File: src/rtl/ast_width_downsizer.sv
// Avalon-ST width downsizer: splits each wide input word into up to K narrow
// MSB-first beats, carrying SOP/EOP/empty/channel through.
module ast_width_downsizer #(
    parameter int DATA_IN_W   = 128,
    parameter int DATA_OUT_W  = 64,
    parameter int CHANNEL_W   = 10,
    parameter int EMPTY_IN_W  = (DATA_IN_W > 8) ? $clog2(DATA_IN_W / 8) : 1,
    parameter int EMPTY_OUT_W = (DATA_OUT_W > 8) ? $clog2(DATA_OUT_W / 8) : 1
) (
    input  logic                   clk_i,
    input  logic                   arst_n_i,
    input  logic [DATA_IN_W-1:0]   ast_data_i,
    input  logic                   ast_startofpacket_i,
    input  logic                   ast_endofpacket_i,
    input  logic                   ast_valid_i,
    input  logic [EMPTY_IN_W-1:0]  ast_empty_i,
    input  logic [CHANNEL_W-1:0]   ast_channel_i,
    output logic                   ast_ready_o,
    output logic [DATA_OUT_W-1:0]  ast_data_o,
    output logic                   ast_startofpacket_o,
    output logic                   ast_endofpacket_o,
    output logic                   ast_valid_o,
    output logic [EMPTY_OUT_W-1:0] ast_empty_o,
    output logic [CHANNEL_W-1:0]   ast_channel_o,
    input  logic                   ast_ready_i
);

    localparam int K         = DATA_IN_W / DATA_OUT_W;
    localparam int IDX_W     = $clog2(K);
    localparam int BYTES_OUT = DATA_OUT_W / 8;

    typedef enum logic {IDLE, SEND} state_t;

    state_t                 state, state_nxt;
    logic [IDX_W-1:0]       idx, idx_nxt, last, last_nxt;
    logic [DATA_IN_W-1:0]   word_data, word_shifted;
    logic                   word_sop, word_eop;
    logic [EMPTY_OUT_W-1:0] word_empty, empty_nxt;
    logic [CHANNEL_W-1:0]   word_channel;
    logic                   run;
    logic                   at_last, in_fire, out_fire;

    // run keeps ast_ready_o low while reset is held and for the first edge after it
    assign at_last     = (idx == last);
    assign ast_valid_o = (state == SEND);
    assign ast_ready_o = run & ((state == IDLE) | (at_last & ast_ready_i));
    assign in_fire     = ast_valid_i & ast_ready_o;
    assign out_fire    = ast_valid_o & ast_ready_i;

    always_comb begin
        state_nxt = state;
        idx_nxt   = idx;
        if (in_fire) begin
            state_nxt = SEND;
            idx_nxt   = '0;
        end else if (out_fire) begin
            if (at_last) state_nxt = IDLE;
            else         idx_nxt   = idx + 1'b1;
        end
    end

    // Whole output beats covered by the trailing empty bytes are dropped
    always_comb begin
        last_nxt  = IDX_W'(K - 1);
        empty_nxt = '0;
        if (ast_endofpacket_i) begin
            last_nxt  = IDX_W'(K - 1 - int'(ast_empty_i) / BYTES_OUT);
            empty_nxt = EMPTY_OUT_W'(int'(ast_empty_i) % BYTES_OUT);
        end
    end

    always_ff @(posedge clk_i or negedge arst_n_i) begin
        if (!arst_n_i) begin
            state <= IDLE;
            idx   <= '0;
            run   <= 1'b0;
        end else begin
            state <= state_nxt;
            idx   <= idx_nxt;
            run   <= 1'b1;
        end
    end

    always_ff @(posedge clk_i or negedge arst_n_i) begin
        if (!arst_n_i) begin
            word_data    <= '0;
            word_sop     <= 1'b0;
            word_eop     <= 1'b0;
            word_empty   <= '0;
            word_channel <= '0;
            last         <= '0;
        end else if (in_fire) begin
            word_data    <= ast_data_i;
            word_sop     <= ast_startofpacket_i;
            word_eop     <= ast_endofpacket_i;
            word_empty   <= empty_nxt;
            word_channel <= ast_channel_i;
            last         <= last_nxt;
        end
    end

    assign word_shifted        = word_data << (idx * DATA_OUT_W);
    assign ast_data_o          = ast_valid_o ? word_shifted[DATA_IN_W-1 -: DATA_OUT_W] : '0;
    assign ast_startofpacket_o = ast_valid_o & word_sop & (idx == '0);
    assign ast_endofpacket_o   = ast_valid_o & word_eop & at_last;
    assign ast_empty_o         = ast_endofpacket_o ? word_empty : '0;
    assign ast_channel_o       = ast_valid_o ? word_channel : '0;

endmodule

File: config.mk
export PLATFORM = asap7
export DESIGN_NAME = ast_width_downsizer
export DESIGN_NICKNAME = d
export VERILOG_FILES = /design/src/rtl/ast_width_downsizer.sv
export SDC_FILE = /design/constraint.sdc
export NUM_CORES = 1
export LEC_CHECK = 0
export BUFFER_PORTS_ARGS = -buffer_cell BUFx4_ASAP7_75t_R
export CAP_MARGIN = 20
export CORE_UTILIZATION = 49
export CORNER = TC
export CTS_CLUSTER_DIAMETER = 25
export DETAILED_ROUTE_END_ITERATION = 8
export PLACE_DENSITY = 0.78
export SYNTH_ARGS = -nofsm -noshare
export SYNTH_HDL_FRONTEND = slang
export SYNTH_SLANG_ARGS = --single-unit
File: constraint.sdc
# times in ps, capacitances in fF
create_clock -name clk_i -period 255 [get_ports clk_i]
set_input_delay 51 -clock clk_i [delete_from_list [all_inputs] [get_ports clk_i]]
set_output_delay 51 -clock clk_i [all_outputs]
set_load 2 [all_outputs]
File: asap7_excerpts/config.mk
# Some lines of asap7/config.mk
# The design's config.mk overrides what is set with ?=.
export DONT_USE_CELLS          = *x1p*_ASAP7* *xp*_ASAP7*
export DONT_USE_CELLS          += SDF* ICG*
export MIN_ROUTING_LAYER       ?= M2
export MIN_CLK_ROUTING_LAYER   ?= M4
export MAX_ROUTING_LAYER       ?= M7
File: asap7_excerpts/tech.lef
# Some lines of asap7/lef/asap7_tech_1x_201209.lef
LAYER M1
  TYPE ROUTING ;
  DIRECTION VERTICAL ;
  PITCH 0.036 ;
  WIDTH 0.018 ;
END M1
LAYER M2
  TYPE ROUTING ;
  DIRECTION HORIZONTAL ;
  WIDTH 0.018 ;
  PITCH 0.045 0.036 ;
END M2
LAYER M3
  TYPE ROUTING ;
  DIRECTION VERTICAL ;
  PITCH 0.036 ;
  WIDTH 0.018 ;
END M3
LAYER M4
  TYPE ROUTING ;
  DIRECTION HORIZONTAL ;
  PITCH 0.048 ;
  WIDTH 0.024 ;
END M4
LAYER M5
  TYPE ROUTING ;
  DIRECTION VERTICAL ;
  PITCH 0.048 ;
  WIDTH 0.024 ;
END M5
LAYER M6
  TYPE ROUTING ;
  DIRECTION HORIZONTAL ;
  PITCH 0.064 ;
  WIDTH 0.032 ;
END M6
LAYER M7
  TYPE ROUTING ;
  DIRECTION VERTICAL ;
  PITCH 0.064 ;
  WIDTH 0.032 ;
  TYPE ROUTING ;
  DIRECTION VERTICAL ;
END M7
# Some lines of asap7/lef/asap7sc7p5t_28_R_1x_220121a.lef
SITE asap7sc7p5t
  CLASS CORE ;
  SIZE 0.054 BY 0.270 ;
END asap7sc7p5t
File: asap7_excerpts/setRC.tcl
# Some lines of asap7/setRC.tcl
# Resistance in kohm and capacitance in fF, per um of wire. Final timing uses extracted values instead.
set_layer_rc -layer M2 -resistance 4.62311E-02 -capacitance 1.84542E-01
set_layer_rc -layer M3 -resistance 3.63251E-02 -capacitance 1.53955E-01
set_layer_rc -layer M4 -resistance 2.03083E-02 -capacitance 1.89434E-01
set_layer_rc -layer M5 -resistance 1.93005E-02 -capacitance 1.71593E-01
set_layer_rc -layer M6 -resistance 1.18619E-02 -capacitance 1.76146E-01
set_layer_rc -layer M7 -resistance 1.25311E-02 -capacitance 1.47030E-01
set_wire_rc -signal -resistance 3.23151E-02 -capacitance 1.73323E-01
set_wire_rc -clock -resistance 5.13971E-02 -capacitance 1.44549E-01
File: asap7_excerpts/cells.lib
/* Parts of the Liberty data used for synthesis and timing (excerpt, values as in the source). It
   holds, for a selection of cell families, the type with the most total area after synthesis of run
   1. It also covers part of the worst setup path after layout of run 1. Some of that path's arcs
   have their delay table, with only the index points near the path's slews and loads. Of an arc's
   conditions, only those that set its delay on the path are kept. All files have the units and
   conditions of the first. Everything else is left out. */
/* asap7/lib/NLDM/asap7sc7p5t_AO_RVT_TT_nldm_211120.lib.gz */
library (asap7sc7p5t_AO_RVT_TT_nldm_211120) {
  delay_model : table_lookup;
  capacitive_load_unit (1,ff);
  leakage_power_unit : "1pW";
  time_unit : "1ps";
  voltage_unit : "1V";
  input_threshold_pct_fall : 50;
  input_threshold_pct_rise : 50;
  nom_temperature : 25;
  nom_voltage : 0.7;
  output_threshold_pct_fall : 50;
  output_threshold_pct_rise : 50;
  slew_lower_threshold_pct_fall : 10;
  slew_lower_threshold_pct_rise : 10;
  slew_upper_threshold_pct_fall : 90;
  slew_upper_threshold_pct_rise : 90;
  operating_conditions (PVT_0P7V_25C) {
    process : 1;
    temperature : 25;
    voltage : 0.7;
  }
  cell (AO21x1_ASAP7_75t_R) {
    area : 0.08748;
    leakage_power () {
      value : 121.333;
    }
    pin (Y) {
      direction : output;
      function : "(A1 * A2) + (B)";
    }
    pin (A1) {
      direction : input;
      capacitance : 0.556025;
    }
    pin (A2) {
      direction : input;
      capacitance : 0.57002;
    }
    pin (B) {
      direction : input;
      capacitance : 0.570737;
    }
  }
}
/* asap7/lib/NLDM/asap7sc7p5t_INVBUF_RVT_TT_nldm_220122.lib.gz */
library (asap7sc7p5t_INVBUF_RVT_TT_nldm_211120) {
  lu_table_template (delay_template_7x7_x1) {
    variable_1 : input_net_transition;
    variable_2 : total_output_net_capacitance;
  }
  cell (BUFx12f_ASAP7_75t_R) {
    area : 0.26244;
    pin (Y) {
      direction : output;
      function : "A";
      timing () {
        related_pin : "A";
        timing_sense : positive_unate;
        timing_type : combinational;
        cell_rise (delay_template_7x7_x1) {
          index_1 ("5, 10, 20, 40");
          index_2 ("5.76, 11.52, 23.04, 46.08");
          values ( \
            "15.1862, 17.7752, 22.2719, 30.6077", \
            "16.961, 19.547, 24.0485, 32.4115", \
            "20.194, 22.7676, 27.2723, 35.6106", \
            "25.062, 27.7024, 32.2982, 40.6709" \
          );
        }
      }
    }
    pin (A) {
      direction : input;
      capacitance : 2.34288;
    }
  }
  cell (BUFx6f_ASAP7_75t_R) {
    area : 0.1458;
    pin (Y) {
      direction : output;
      function : "A";
      timing () {
        related_pin : "A";
        timing_sense : positive_unate;
        timing_type : combinational;
        cell_rise (delay_template_7x7_x1) {
          index_1 ("20, 40");
          index_2 ("5.76, 11.52, 23.04");
          values ( \
            "22.1322, 26.3731, 34.3126", \
            "27.1907, 31.4782, 39.4574" \
          );
        }
        cell_fall (delay_template_7x7_x1) {
          index_1 ("10, 20, 40");
          index_2 ("2.88, 5.76");
          values ( \
            "17.6858, 19.9362", \
            "21.2604, 23.4789", \
            "27.2737, 29.6023" \
          );
        }
      }
    }
    pin (A) {
      direction : input;
      capacitance : 1.20287;
    }
  }
}
/* asap7/lib/NLDM/asap7sc7p5t_OA_RVT_TT_nldm_211120.lib.gz */
library (asap7sc7p5t_OA_RVT_TT_nldm_211120) {
  lu_table_template (delay_template_7x7_x1) {
    variable_1 : input_net_transition;
    variable_2 : total_output_net_capacitance;
  }
  cell (OA211x2_ASAP7_75t_R) {
    area : 0.11664;
    leakage_power () {
      value : 158.446;
    }
    pin (Y) {
      direction : output;
      function : "(A1 * B * C) + (A2 * B * C)";
      timing () {
        related_pin : "B";
        timing_sense : positive_unate;
        timing_type : combinational;
        when : "(A1 * A2 * C)";
        cell_fall (delay_template_7x7_x1) {
          index_1 ("5, 10, 20");
          index_2 ("1.44, 2.88");
          values ( \
            "35.09, 39.0991", \
            "36.8354, 40.8781", \
            "40.1358, 44.159" \
          );
        }
      }
    }
    pin (A1) {
      direction : input;
      capacitance : 0.488092;
    }
    pin (A2) {
      direction : input;
      capacitance : 0.516908;
    }
    pin (B) {
      direction : input;
      capacitance : 0.393812;
    }
    pin (C) {
      direction : input;
      capacitance : 0.404454;
    }
  }
}
/* asap7/lib/NLDM/asap7sc7p5t_SEQ_RVT_TT_nldm_220123.lib */
library (asap7sc7p5t_SEQ_RVT_TT_nldm_220123) {
  lu_table_template (delay_template_7x7) {
    variable_1 : input_net_transition;
    variable_2 : total_output_net_capacitance;
  }
  cell (DFFASRHQNx1_ASAP7_75t_R) {
    area : 0.37908;
    leakage_power () {
      value : 288.555;
    }
    pin (QN) {
      direction : output;
      function : "IQN";
      timing () {
        related_pin : "CLK";
        timing_sense : non_unate;
        timing_type : rising_edge;
        cell_rise (delay_template_7x7) {
          index_1 ("10, 20");
          index_2 ("1.44, 2.88");
          values ( \
            "58.1956, 66.7304", \
            "61.5683, 70.0939" \
          );
        }
      }
    }
    pin (CLK) {
      direction : input;
      capacitance : 0.462899;
    }
    pin (D) {
      direction : input;
      capacitance : 0.561679;
    }
    pin (RESETN) {
      direction : input;
      capacitance : 0.73979;
    }
    pin (SETN) {
      direction : input;
      capacitance : 1.07945;
    }
    ff (IQN,IQNN) {
      clear : "!SETN";
      clocked_on : "CLK";
      next_state : "!D";
      preset : "!RESETN";
    }
  }
}
/* asap7/lib/NLDM/asap7sc7p5t_SIMPLE_RVT_TT_nldm_211120.lib.gz */
library (asap7sc7p5t_SIMPLE_RVT_TT_nldm_211120) {
  lu_table_template (delay_template_7x7_x1) {
    variable_1 : input_net_transition;
    variable_2 : total_output_net_capacitance;
  }
  cell (NAND2x1_ASAP7_75t_R) {
    area : 0.08748;
    pin (Y) {
      direction : output;
      function : "(!A) + (!B)";
      timing () {
        related_pin : "A";
        timing_sense : negative_unate;
        timing_type : combinational;
        cell_fall (delay_template_7x7_x1) {
          index_1 ("5, 10, 20");
          index_2 ("0.72, 1.44");
          values ( \
            "7.47976, 9.5856", \
            "8.81233, 10.9406", \
            "10.6367, 13.1409" \
          );
        }
      }
    }
    pin (A) {
      direction : input;
      capacitance : 0.990183;
    }
    pin (B) {
      direction : input;
      capacitance : 0.990331;
    }
  }
}
* Yosys cells after proc, flatten, opt, wreduce, memory -nomap -nowiden *
Cells that the tools add are included.

storage, ports and cells
  bits in registers = 147
  bits of input ports = 148
  output and inout bits = 81
  word-level logic and storage cells = 40

operators by class
  $add $sub $neg = 2
  equal/unequal tests = 2
  shift-type cells = 1
  muxes and demuxes = 11
  bitwise gates (word level) = 11
  reductions and logical operators = 4

operators with widths
  kind                                                                     number
  128-bit by 7-bit << shifter with 128-bit output                          1
  64-bit two-way mux                                                       1
  10-bit two-way mux                                                       1
  1-bit AND                                                                8
  1-bit two-way mux                                                        7
  3-bit two-way mux                                                        2
  2-bit AND reduction                                                      2
  2-bit nonzero test                                                       2
  2-bit by 1-bit inequality test with 1-bit output, second input constant  1
  1-bit NOT                                                                2
  1-bit adder, second input constant                                       1
  1-bit equality test                                                      1
  1-bit OR                                                                 1
  1-bit subtractor, first input constant                                   1

* Depth between registers and ports, before layout *
Gate-level depths: netlist of run 1.

  word-level depth = 7
  gate-level depth with buffers = 7
  mapped depth without buffers = 4

* Worst setup path after synthesis of run 1 *
Ideal clock, no wire load.

  path kind = reg-to-output
  start = reg idx
  end = out ast_ready_o
  arrival = 216.8 ps
  data required time = 204.0 ps
  path slack = -12.8 ps
  stages on the path, launching flop included = 7
  buffers on the path = 3
  cells stage by stage = DFFASRHQNx1 -> BUFx3 -> XOR2x1 -> OAI21x1 -> BUFx3 -> BUFx3 -> AND2x2

between the ends
  cells in the longest elaborated chain, start to end = 4

ends and longest elaborated chain
  item                    line  RTL
  start, declared         35    logic [IDX_W-1:0] idx, idx_nxt, last, last_nxt;
  start signal, assigned  79    idx <= idx_nxt;
  1-bit equality test     44    assign at_last = (idx == last);
  1-bit AND               46    assign ast_ready_o = run & ((state == IDLE) | (at_last & ast_ready_i));
  1-bit OR                46
  1-bit AND               46
  end, declared           18    output logic ast_ready_o,

Every way passes these cells.

* Final worst setup path of run 1 *
  start = reg idx
  end = out ast_data_o[8]

between the ends
  cells in the longest elaborated chain, start to end = 2

ends and longest elaborated chain
  item                                             line  RTL
  128-bit by 7-bit << shifter with 128-bit output  102   assign word_shifted = word_data << (idx * DATA_OUT_W);
  64-bit two-way mux                               103   assign ast_data_o = ast_valid_o ? word_shifted[DATA_IN_W-1 -: DATA_OUT_W] : '0;
  end, declared                                    19    output logic [DATA_OUT_W-1:0] ast_data_o,

Every way passes these cells.

* Use of the excerpt's cells after synthesis of run 1 *
instances and area
  cell                           number  area (sq um)
  DFFASRHQNx1                    147     55.725
  AO21x1                         144     12.597
  OA211x2                        64      7.465
  NAND2x1                        66      5.774
  types not in the excerpt (13)  311     25.588
  all cells                      732     107.148

* Slew, load and delay along the final worst setup path of run 1 *
Loads are pin plus wire capacitance. Wire resistance can move a delay away from a plain table lookup.

start of the path
  path kind = reg-to-output
  launch clock arrival = 82.6 ps

arcs
  cell         pins     edge in and out  wire delay to the input (ps)  input transition (ps)  load capacitance (fF)  cell delay (ps)  arrival at the output (ps)
  DFFASRHQNx1  CLK->QN  rise->rise       0.0                           16.0                   2.14                   64.3             146.9
  BUFx6f       A->Y     rise->rise       0.2                           33.1                   6.55                   25.8             172.9
  BUFx12f      A->Y     rise->rise       0.4                           14.9                   19.21                  21.9             195.2
  BUFx12f      A->Y     rise->rise       5.4                           27.5                   10.40                  23.2             223.8
  NAND2x1      A->Y     rise->fall       2.6                           16.6                   0.50                   9.3              235.8
  OA211x2      B->Y     fall->fall       0.0                           12.5                   1.47                   37.7             273.5
  BUFx6f       A->Y     fall->fall       0.2                           15.5                   2.28                   19.1             292.8

end of the path
  arrival = 293.0 ps
  data required time = 204.0 ps
  path slack = -89.0 ps

==> metrics.yaml, run 1 <==
status:
  status: "finished, violations left"
  violations: "negative setup slack"
timing:
  slew-limit-headroom: 0.453
  hold_viol_final: 0
  worst_pin_slew_ps: 175
  drv_slew: 0
  hold_slack_ps: 4.74
  fmax_mhz: 2910
  setup_viol_count_final: 227
  period_needed_ps: 344
  rsz0062_at_grt: "true"
  fin_crit_sh: 1.35
  worst_slack_ps: -89.0
  final.setup_skew_ps: 6.14
  setup_tns_ps: -12612
cells_and_area:
  antenna_cells: 0
  fin_cells: 1377
  drive_above_1_share: 0.429
  syn2layout_area_growth_pct: 60.7
  utilization: 0.801
  fillCellCount: 858
  nets: 1404
power_and_ir_drop:
  leakagePower_nw: 151
  power_density_nw_per_um2: 29100
  intPower_mw: 3.24
  power_switching_mw: 1.78
  seqPwrFrac: 0.277
  switching_share: 0.355
  power.total_mw: 5.02
  clock_power_share: 0.122
  ir_worst_vdd_v: 0.0101
  comb_power_share: 0.600
clock_tree:
  clock_tree.root_cell: "BUFx4"
  cts_tree: "done"
  insertion_delay_ps: 84
  clock-sinks: 147
  clk_path_buf_depth: 2
  path_clk_slew_ps: 16
  numCtsBuffers: 17
  cts_htree_levels: 4
placed_design:
  post-place-cells: 1187
  dp_hpwl_um: 1870
  io_buffers: 228
  finalWeightedCongestion: 0.547
worst_setup_path:
  crit_type: "register to output port"
  critPathMaxFanout: 7
  r2r-start: "idx"
  worstPathArrival_ps: 293
  required_ps: 204
  end_kind: "output port"
  critPathLaunch: "idx"
  worstSetupStartpointType: "register"
detailed_routing:
  wl_per_cell_um: 2.34
  drt_iter0_markers: 289
  vias: 9627
  antenna_left: 0
  wirelength_um: 3230
  drc_errors: 0
  avgViaCountPerCell: 6.99
  first_pass_iters: 4
global_route:
  track_usage: 0.126
  grt_pass1_vias: 8548
  gr-usage-m2: 0.288
  grt_max_degree: 84
  grt_pass1_wl_um: 4540
  use_m3: 0.246
  grt_use_m4: 0.0495
  grt-ovfl-total: 0
  top_usage_layer: "M2"
die:
  core_area_sq_um: 215
  die_w_um: 16.8
  die_area_sq_um: 282
  top_level_ports: 229
  start_util: 0.499
  die_h_um: 16.8
  rows: 54
yosys:
  ys_ff_latch: 147
  synth_area_sq_um: 107
  synth.distinct_cells: 17
  syn_avg_cell_area_sq_um: 0.146
  ys_seq_area_frac: 0.520
  syn_inst: 732
  yosysTopAreaCell: "DFFASRHQNx1"
  synth_area_leaders: "DFFASRHQNx1 (52%), AO21x1 (12%), AOI21x1 (8.3%)"
  yosys_warnings: 1
  synth_top_area_frac: 0.520
min_path:
  holdCritStartpoint: "ast_data_i[25]"
  hp-class: "primary input to register"
flow_run:
  drv_cap: 0
## worst max-delay path: stages, from the launching register on
cell and delay, ps:
DFFASRHQNx1 64, BUFx6f 26, BUFx12f 22, BUFx12f 23, NAND2x1 9, OA211x2 38
BUFx6f 19
## kinds of logic (layout without fill, tap and decap cells)
group | count (synthesis) | in the layout | share of synthesized area
AND/OR/NAND/NOR | 154 | 155 | 0.126
AO/OA/AOI/OAI | 286 | 286 | 0.272
flip-flops | 147 | 147 | 0.520
buffers and inverters | 143 | 532 | 0.0796
other | 1 | 148 | 0.000408
XOR/XNOR | 1 | 1 | 0.00163
## cell type report
cell class | count | area, sq um | share of cell area
Clock buffer | 18 | 3.54 | 0.0206
Clock inverter | 14 | 1.49 | 0.00864
Inverter | 73 | 3.22 | 0.0187
Multi-Input combinational cell | 442 | 44.0 | 0.256
Sequential cell | 147 | 55.7 | 0.324
Tap cell | 108 | 3.15 | 0.0183
Tie cell | 148 | 6.47 | 0.0376
Timing Repair Buffer | 427 | 54.6 | 0.317
## per-stage QoR
step	instance area (sq um)	worst slack, ps
after floorplan	114	-0.697
after global placement	140	-3.09
after detailed placement	140	-9.11
after CTS	162	-84.1
after global routing	172	-97.9
final	172	-89.0
## per-layer routing
metal	wire, um	up-vias	share of wire
M1	-	3389	-
M2	979	5141	0.30
M3	1600	949	0.50
M4	513	148	0.16
M5	133	0	0.041
M6	0	0	0
M7	0	-	0
## state kept, by name, indices dropped and copies added, names as in the netlist
| register | cells |
|---|---|
| ast_valid_o | 1 |
| idx | 1 |
| last | 1 |
| run | 1 |
| word_channel | 10 |
| word_data | 128 |
| word_empty | 3 |
| word_eop | 1 |
| word_sop | 1 |
## what timing repair did
| item | CTS | global route |
|---|---|---|
| endpoints found under the hold margin | 106 | 2 |
| setup buffers | 20 | 24 |
| resized for setup | 229 | 140 |
| pin swaps | 25 | 100 |
| endpoints found under the setup margin | 156 | 227 |
| gates cloned | 18 | 25 |
| hold buffers | 79 | 2 |
## placed cells by master, fill, tap and decap left out
cell,synthesis,routed
BUFx6f,0,111
BUFx24,0,1
AO21x1,144,144
OR3x2,0,1
OA21x2,1,1
AOI21x1,76,76
INVx5,0,6
BUFx3,16,14
BUFx8,0,1
INVx1,73,72
OAI21x1,1,1
AND4x1,4,4
INVx4,0,3
BUFx12f,0,50
DFFASRHQNx1,147,147
CKINVDCx5p33,0,1
XOR2x1,1,1
TIEHIx1,1,148
NOR2x1,13,13
BUFx10,0,17
AND2x4,0,2
AND2x2,3,1
INVx3,0,5
BUFx4f,0,19
NAND2x1,66,51
BUFx2,54,81
AND3x1,66,66
OA211x2,64,64
BUFx4,0,151
OR3x1,2,1
NAND2x2,0,16
## power groups by stage
stage / registers, mW / clock network (mW) / logic [mW]
after floorplan: 1.37 / 0 / 1.40
final: 1.39 / 0.612 / 3.01
after CTS: 1.38 / 0.613 / 2.60
after detailed placement: 1.39 / 0 / 2.04
after global routing: 1.41 / 0.636 / 3.11
after global placement: 1.38 / 0 / 2.03
## Yosys cell counts
library cell / number
NAND2x1: 66
OAI21x1: 1
OA21x2: 1
AOI21x1: 76
NOR2x1: 13
DFFASRHQNx1: 147
BUFx3: 16
XOR2x1: 1
OR3x1: 2
BUFx2: 54
AND2x2: 3
AND4x1: 4
TIEHIx1: 1
AO21x1: 144
INVx1: 73
AND3x1: 66
OA211x2: 64
## path summary, 6_finish.rpt
check                      slack (ps)       endpoint  cells past startpoint
max in group asynchronous         147  word_data[33]                      5
max reg2reg                       -69  word_data[14]                     11
max                               -89  ast_data_o[8]                      6
min reg2reg                        68  word_data[57]                      2
min                                 5  word_data[25]                      3
min in group asynchronous          12  word_data[32]                      4
Note: power is estimated with default switching activity, not from simulation.
==> run 2: changes to the inputs <==
--- a/config.mk
+++ b/config.mk
@@ -7,11 +7,12 @@
 export LEC_CHECK = 0
 export BUFFER_PORTS_ARGS = -buffer_cell BUFx4_ASAP7_75t_R
 export CAP_MARGIN = 20
-export CORE_UTILIZATION = 49
+export CORE_UTILIZATION = 45
 export CORNER = TC
 export CTS_CLUSTER_DIAMETER = 25
 export DETAILED_ROUTE_END_ITERATION = 8
-export PLACE_DENSITY = 0.78
+export PLACE_DENSITY = 0.73
+export REMOVE_ABC_BUFFERS = 1
 export SYNTH_ARGS = -nofsm -noshare
 export SYNTH_HDL_FRONTEND = slang
 export SYNTH_SLANG_ARGS = --single-unit
==> run 2 against run 1 <==
- the run still ends with negative setup slack unresolved
- clock-buffer cell count rose by 4
- final area rose by 2.2%
- hold slack barely moved
- sequential share of layout area fell by 0.68 points
==> metrics.yaml, run 2 (synthesis gave the netlist of run 1 again) <==
status:
  status: "finished, violations left"
  violations: "negative setup slack"
timing:
  drv_slew: 0
  period_needed_ps: 347
  final.setup_skew_ps: 5.29
  worst_slack_ps: -91.6
  hold_viol_final: 0
  worst_pin_slew_ps: 102
  fmax_mhz: 2890
  fin_crit_sh: 1.36
  slew-limit-headroom: 0.683
  rsz0062_at_grt: "true"
  setup_viol_count_final: 227
clock_tree:
  path_clk_slew_ps: 16
  cts_htree_levels: 4
  clock-sinks: 147
  cts_tree: "done"
  clock_tree.root_cell: "BUFx4"
  clk_path_buf_depth: 2
  insertion_delay_ps: 84
  numCtsBuffers: 17
power_and_ir_drop:
  seqPwrFrac: 0.270
  intPower_mw: 3.36
  ir_worst_vdd_v: 0.0106
  switching_share: 0.347
  power_density_nw_per_um2: 29300
  leakagePower_nw: 157
  comb_power_share: 0.606
  power_switching_mw: 1.78
  clock_power_share: 0.124
worst_setup_path:
  end_kind: "output port"
  critPathLaunch: "idx"
  path_buf_inv: 4
  critPathMaxFanout: 6
  r2r-start: "idx"
  worstSetupStartpointType: "register"
  crit_chain: "BUFx6f > BUFx12f > BUFx12f > NAND2x2 > OA211x2 > BUFx6f"
  required_ps: 204
  cp_top_family: "buffers and inverters"
  cp_slowest_stage_delay_ps: 59
  rrSetupSlack_ps: -63
  rr_worst_depth: 11
  crit_cells: 6
  worstReg2RegEnd: "word_data[36]"
  worstPathArrival_ps: 296
  crit_type: "register to output port"
  worst_path_max_delay_cell: "DFFASRHQNx1"
flow_run:
  drv_cap: 0
min_path:
  min_delay_path_depth: 3
  holdCritStartpoint: "ast_data_i[58]"
  hp-class: "primary input to register"
  whs_endpoint: "word_data[58]"
cells_and_area:
  layout_commonest_cell: "BUFx4"
  final_cell_mix: "BUFx4 (152), TIEHIx1 (148), DFFASRHQNx1 (147), AO21x1 (144), BUFx6f (142)"
  multiInputGateArea_sq_um: 44.1
  nets: 1431
  top_regs: "word_data: 128 flops, word_channel: 10 flops, word_empty: 3 flops"
  top_register: "word_data"
  seqCellArea_sq_um: 55.7
  antenna_cells: 0
  utilization: 0.756
  syn2layout_area_growth_pct: 64.2
  drive_above_1_share: 0.444
  largest_reg_flops: 128
  fin_cells: 1408
  fillCellCount: 1052
die:
  core_area_sq_um: 233
  start_util: 0.460
  top_level_ports: 229
  die_w_um: 17.4
  rows: 56
  die_area_sq_um: 304
  die_h_um: 17.4
global_route:
  grt_max_degree: 50
  grt-ovfl-total: 0
  track_usage: 0.118
  grt_pass1_vias: 8658
  grt_pass1_wl_um: 4540
placed_design:
  dp_hpwl_um: 1880
  finalWeightedCongestion: 0.554
  io_buffers: 228
  post-place-cells: 1195
detailed_routing:
  first_pass_iters: 4
  antenna_left: 0
  avgViaCountPerCell: 6.80
  wirelength_um: 3210
  dr_wl_m3_um: 1600
  vias: 9581
  drc_errors: 0
  wl_m2_um: 1030
  wl_per_cell_um: 2.28
  drt_iter0_markers: 210
  wl_m4_um: 429
-- run 2: cell types whose count changed in the layout (fill, tap and decap cells not counted), sizes merged --
cell and change:
AND2 +1, BUF +31, CKINVDC -1, INV -3, NAND2 -1
-- run 2: worst max path at each step --
stage                     end  slack (ps)
2_1_floorplan     ast_valid_o       -1220
5_1_grt         ast_data_o[0]         -99
3_3_place_gp    ast_data_o[9]         -15
4_1_cts        ast_data_o[27]         -87
6_report       ast_data_o[54]         -92
3_5_place_dp    ast_data_o[9]         -16
-- run 2: power by group through the flow --
stage | Clock [mW] | Combinational [mW] | Sequential (mW)
floorplan | 0 | 0.828 | 1.15
global placement | 0 | 2.04 | 1.38
global route | 0.661 | 3.23 | 1.41
finish | 0.636 | 3.12 | 1.39
CTS | 0.637 | 2.66 | 1.38
detailed placement | 0 | 2.06 | 1.39
-- run 2: through the flow --
step	cell area (sq um)	TNS [ps]	setup WS (ps)	hold WS (ps)	total power, mW
after floorplan	108	-187032	-1220	29.8	1.97
after global placement	141	-1089	-15.3	65.7	3.43
after detailed placement	141	-1590	-16.2	65.1	3.45
after CTS	163	-10239	-86.9	3.19	4.67
after global routing	176	-16328	-99.2	-0.276	5.29
final	176	-14207	-91.6	4.74	5.15
-- run 2: routing by layer --
metal,vias up,track usage
M1,3442,-
M2,5231,0.260
M3,769,0.237
M4,137,0.0458
M5,2,0.0382
M6,0,0
M7,-,0
-- run 2: final cells by class --
class                   instances  share of cell area
repair buffers                454               0.330
flip-flops and latches        147               0.317
multi-input cells             442               0.251
tie cells                     148              0.0368
clock buffers                  22              0.0237
well taps                     112              0.0186
inverters                      73              0.0184
clock inverters                10             0.00506
-- run 2: timing repair --
action                     CTS  global route
hold buffers                78             3
hold endpoints to repair    98             3
pin swaps                   16            98
setup endpoints to repair  223           227
gates cloned                19            19
resized for setup          233           148
setup buffers               13            53
-- run 2: worst reg2reg max path, stage by stage, from the launching register on --
cell and delay, ps:
DFFASRHQNx1 59, BUFx6f 27, XOR2x1 29, OAI21x1 19, BUFx3 24, BUFx6f 20, BUFx6f 19, NAND2x2 19
BUFx6f 26, BUFx6f 18, BUFx6f 18, AO21x1 20
==> run 3: changes to the inputs <==
--- a/config.mk
+++ b/config.mk
@@ -11,7 +11,7 @@
 export CORNER = TC
 export CTS_CLUSTER_DIAMETER = 25
 export DETAILED_ROUTE_END_ITERATION = 8
-export PLACE_DENSITY = 0.73
+export PLACE_DENSITY = 0.7
 export REMOVE_ABC_BUFFERS = 1
 export SYNTH_ARGS = -nofsm -noshare
 export SYNTH_HDL_FRONTEND = slang
==> constraint.sdc (replaced) <==
# times in ps, capacitances in fF
create_clock -name clk_i -period 448 [get_ports clk_i]
set_input_delay 89.6 -clock clk_i [delete_from_list [all_inputs] [get_ports clk_i]]
set_output_delay 89.6 -clock clk_i [all_outputs]
set_load 2 [all_outputs]
==> run 3 against run 2 <==
- the run now ends clean
- critical path depth shrank 2
- cell count shrank 15%
- die area is the same
- global-route usage shrank 1.7 points
- setup slack gained 100 ps
- core utilization shrank 15 points
- via count shrank 14%
- combinational power shrank 65%
- clock power shrank 45%
- first-iteration DRC count grew 42%
- register-to-register slack gained 180 ps
==> metrics.yaml, run 3 (synthesis gave the netlist of run 1 again) <==
clock_tree:
  clk_path_buf_depth: 2
  cts_resized: 0
  cts_htree_levels: 4
  insertion_delay_ps: 83
  ctsHoldBuffers: 0
  cts_tree: "done"
  path_clk_slew_ps: 18
  clock-sinks: 147
  numCtsBuffers: 17
  clock_tree.root_cell: "BUFx4"
  postCtsSetupRepairBufs: 0
die:
  top_level_ports: 229
  die_area_sq_um: 304
  start_util: 0.460
  die_h_um: 17.4
  core_area_sq_um: 233
  rows: 56
  die_w_um: 17.4
cells_and_area:
  largest_reg_flops: 128
  final_cell_mix: "BUFx4 (229), TIEHIx1 (148), DFFASRHQNx1 (147), AO21x1 (144), AOI21x1 (76)"
  antenna_cells: 0
  drive_above_1_share: 0.316
  syn2layout_area_growth_pct: 32.0
  top_register: "word_data"
  nets: 1217
  layout_commonest_cell: "BUFx4"
  fin_cells: 1194
  top_regs: "word_data: 128 flops, word_channel: 10 flops, word_empty: 3 flops"
power_and_ir_drop:
  power_density_nw_per_um2: 15600
  switching_share: 0.373
  seqPwrFrac: 0.353
  intPower_mw: 1.38
  power.total_mw: 2.21
  power_switching_mw: 0.824
  ir_worst_vdd_v: 0.00522
  clock_power_share: 0.159
  comb_power_share: 0.488
  leakagePower_nw: 99.5
worst_setup_path:
  critPathMaxFanout: 130
  rr_worst_depth: 5
  worstSetupStartpointType: "register"
  critPathLaunch: "idx"
  required_ps: 358
  rrSetupSlack_ps: 114
  worstReg2RegEnd: "word_data[21]"
  end_kind: "output port"
  crit_path_end: "ast_data_o[58]"
  worstPathArrival_ps: 347
  crit_type: "register to output port"
  r2r-start: "last"
placed_design:
  dp_hpwl_um: 1690
  post-place-cells: 1162
  finalWeightedCongestion: 0.533
  place_ws_ps: 107
  io_buffers: 228
detailed_routing:
  vias: 8235
  avgViaCountPerCell: 6.90
  wirelength_um: 2530
  wl_per_cell_um: 2.12
  antenna_left: 0
  drc_errors: 0
  drt_iter0_markers: 298
  first_pass_iters: 4
timing:
  fin_crit_sh: 0.975
  hold_viol_final: 0
  rsz0062_at_grt: "false"
  fmax_mhz: 2290
  drv_slew: 0
  worst_slack_ps: 11.1
  final.setup_skew_ps: 4.97
  period_needed_ps: 437
  worst_pin_slew_ps: 225
  slew-limit-headroom: 0.297
  setup_viol_count_final: 0
  hold_slack_ps: 18.4
min_path:
  hp-class: "primary input to asynchronous set/reset pin"
global_route:
  track_usage: 0.101
  grt-ovfl-total: 0
  grt_max_degree: 131
  grt_pass1_wl_um: 3920
  grt_pass1_vias: 7574
status:
  status: "finished clean"
flow_run:
  drv_cap: 0
run 3: power by group through the flow:
stage	registers, mW	clock network [mW]	logic (mW)
2_1_floorplan	0.827	0	0.719
3_3_place_gp	0.787	0	1.08
3_5_place_dp	0.790	0	1.08
4_1_cts	0.780	0.356	1.08
5_1_grt	0.790	0.368	1.13
6_report	0.780	0.352	1.08
run 3: worst min-delay path by stage:
stage	start	end	slack, ps	depth (start not counted)
after floorplan	last	last	66	1
after global placement	last	last	68	1
after detailed placement	word_data[53]	word_data[53]	69	2
after CTS	ast_data_i[95]	word_data[95]	28	2
after global routing	arst_n_i	word_data[5]	25	1
final	arst_n_i	word_data[5]	18	1
run 3: layout make-up:
| class | instances | area [sq um] |
|---|---|---|
| Sequential cell | 147 | 55.7 |
| Tie cell | 148 | 6.47 |
| Clock buffer | 19 | 3.65 |
| Inverter | 73 | 3.21 |
| Timing Repair Buffer | 241 | 24.9 |
| Clock inverter | 13 | 1.44 |
| Multi-Input combinational cell | 441 | 42.9 |
| Tap cell | 112 | 3.27 |
| Fill cell | 1254 | 91.2 |
run 3: critical path, stage by stage (launching register included):
cell and delay, ps:
DFFASRHQNx1 70, BUFx10 54, NAND2x1 38, OA211x2 33
BUFx4 27
run 3: metrics by stage:
stage / util / cell area (sq um) / setup TNS [ps]
detailed placement: 0.586 / 136 / 0
CTS: 0.608 / 141 / 0
finish: 0.608 / 141 / 0
global placement: 0.586 / 136 / 0
global route: 0.608 / 141 / 0
floorplan: - / 108 / -147992
run 3: per-layer routing:
layer  up-vias  track usage  routed length, um
M2        4479        0.234                894
M1        3014            -                  -
M7           -            0                  0
M4         129       0.0472                336
M3         611        0.183               1160
M6           0            0                  0
M5           2       0.0377                138
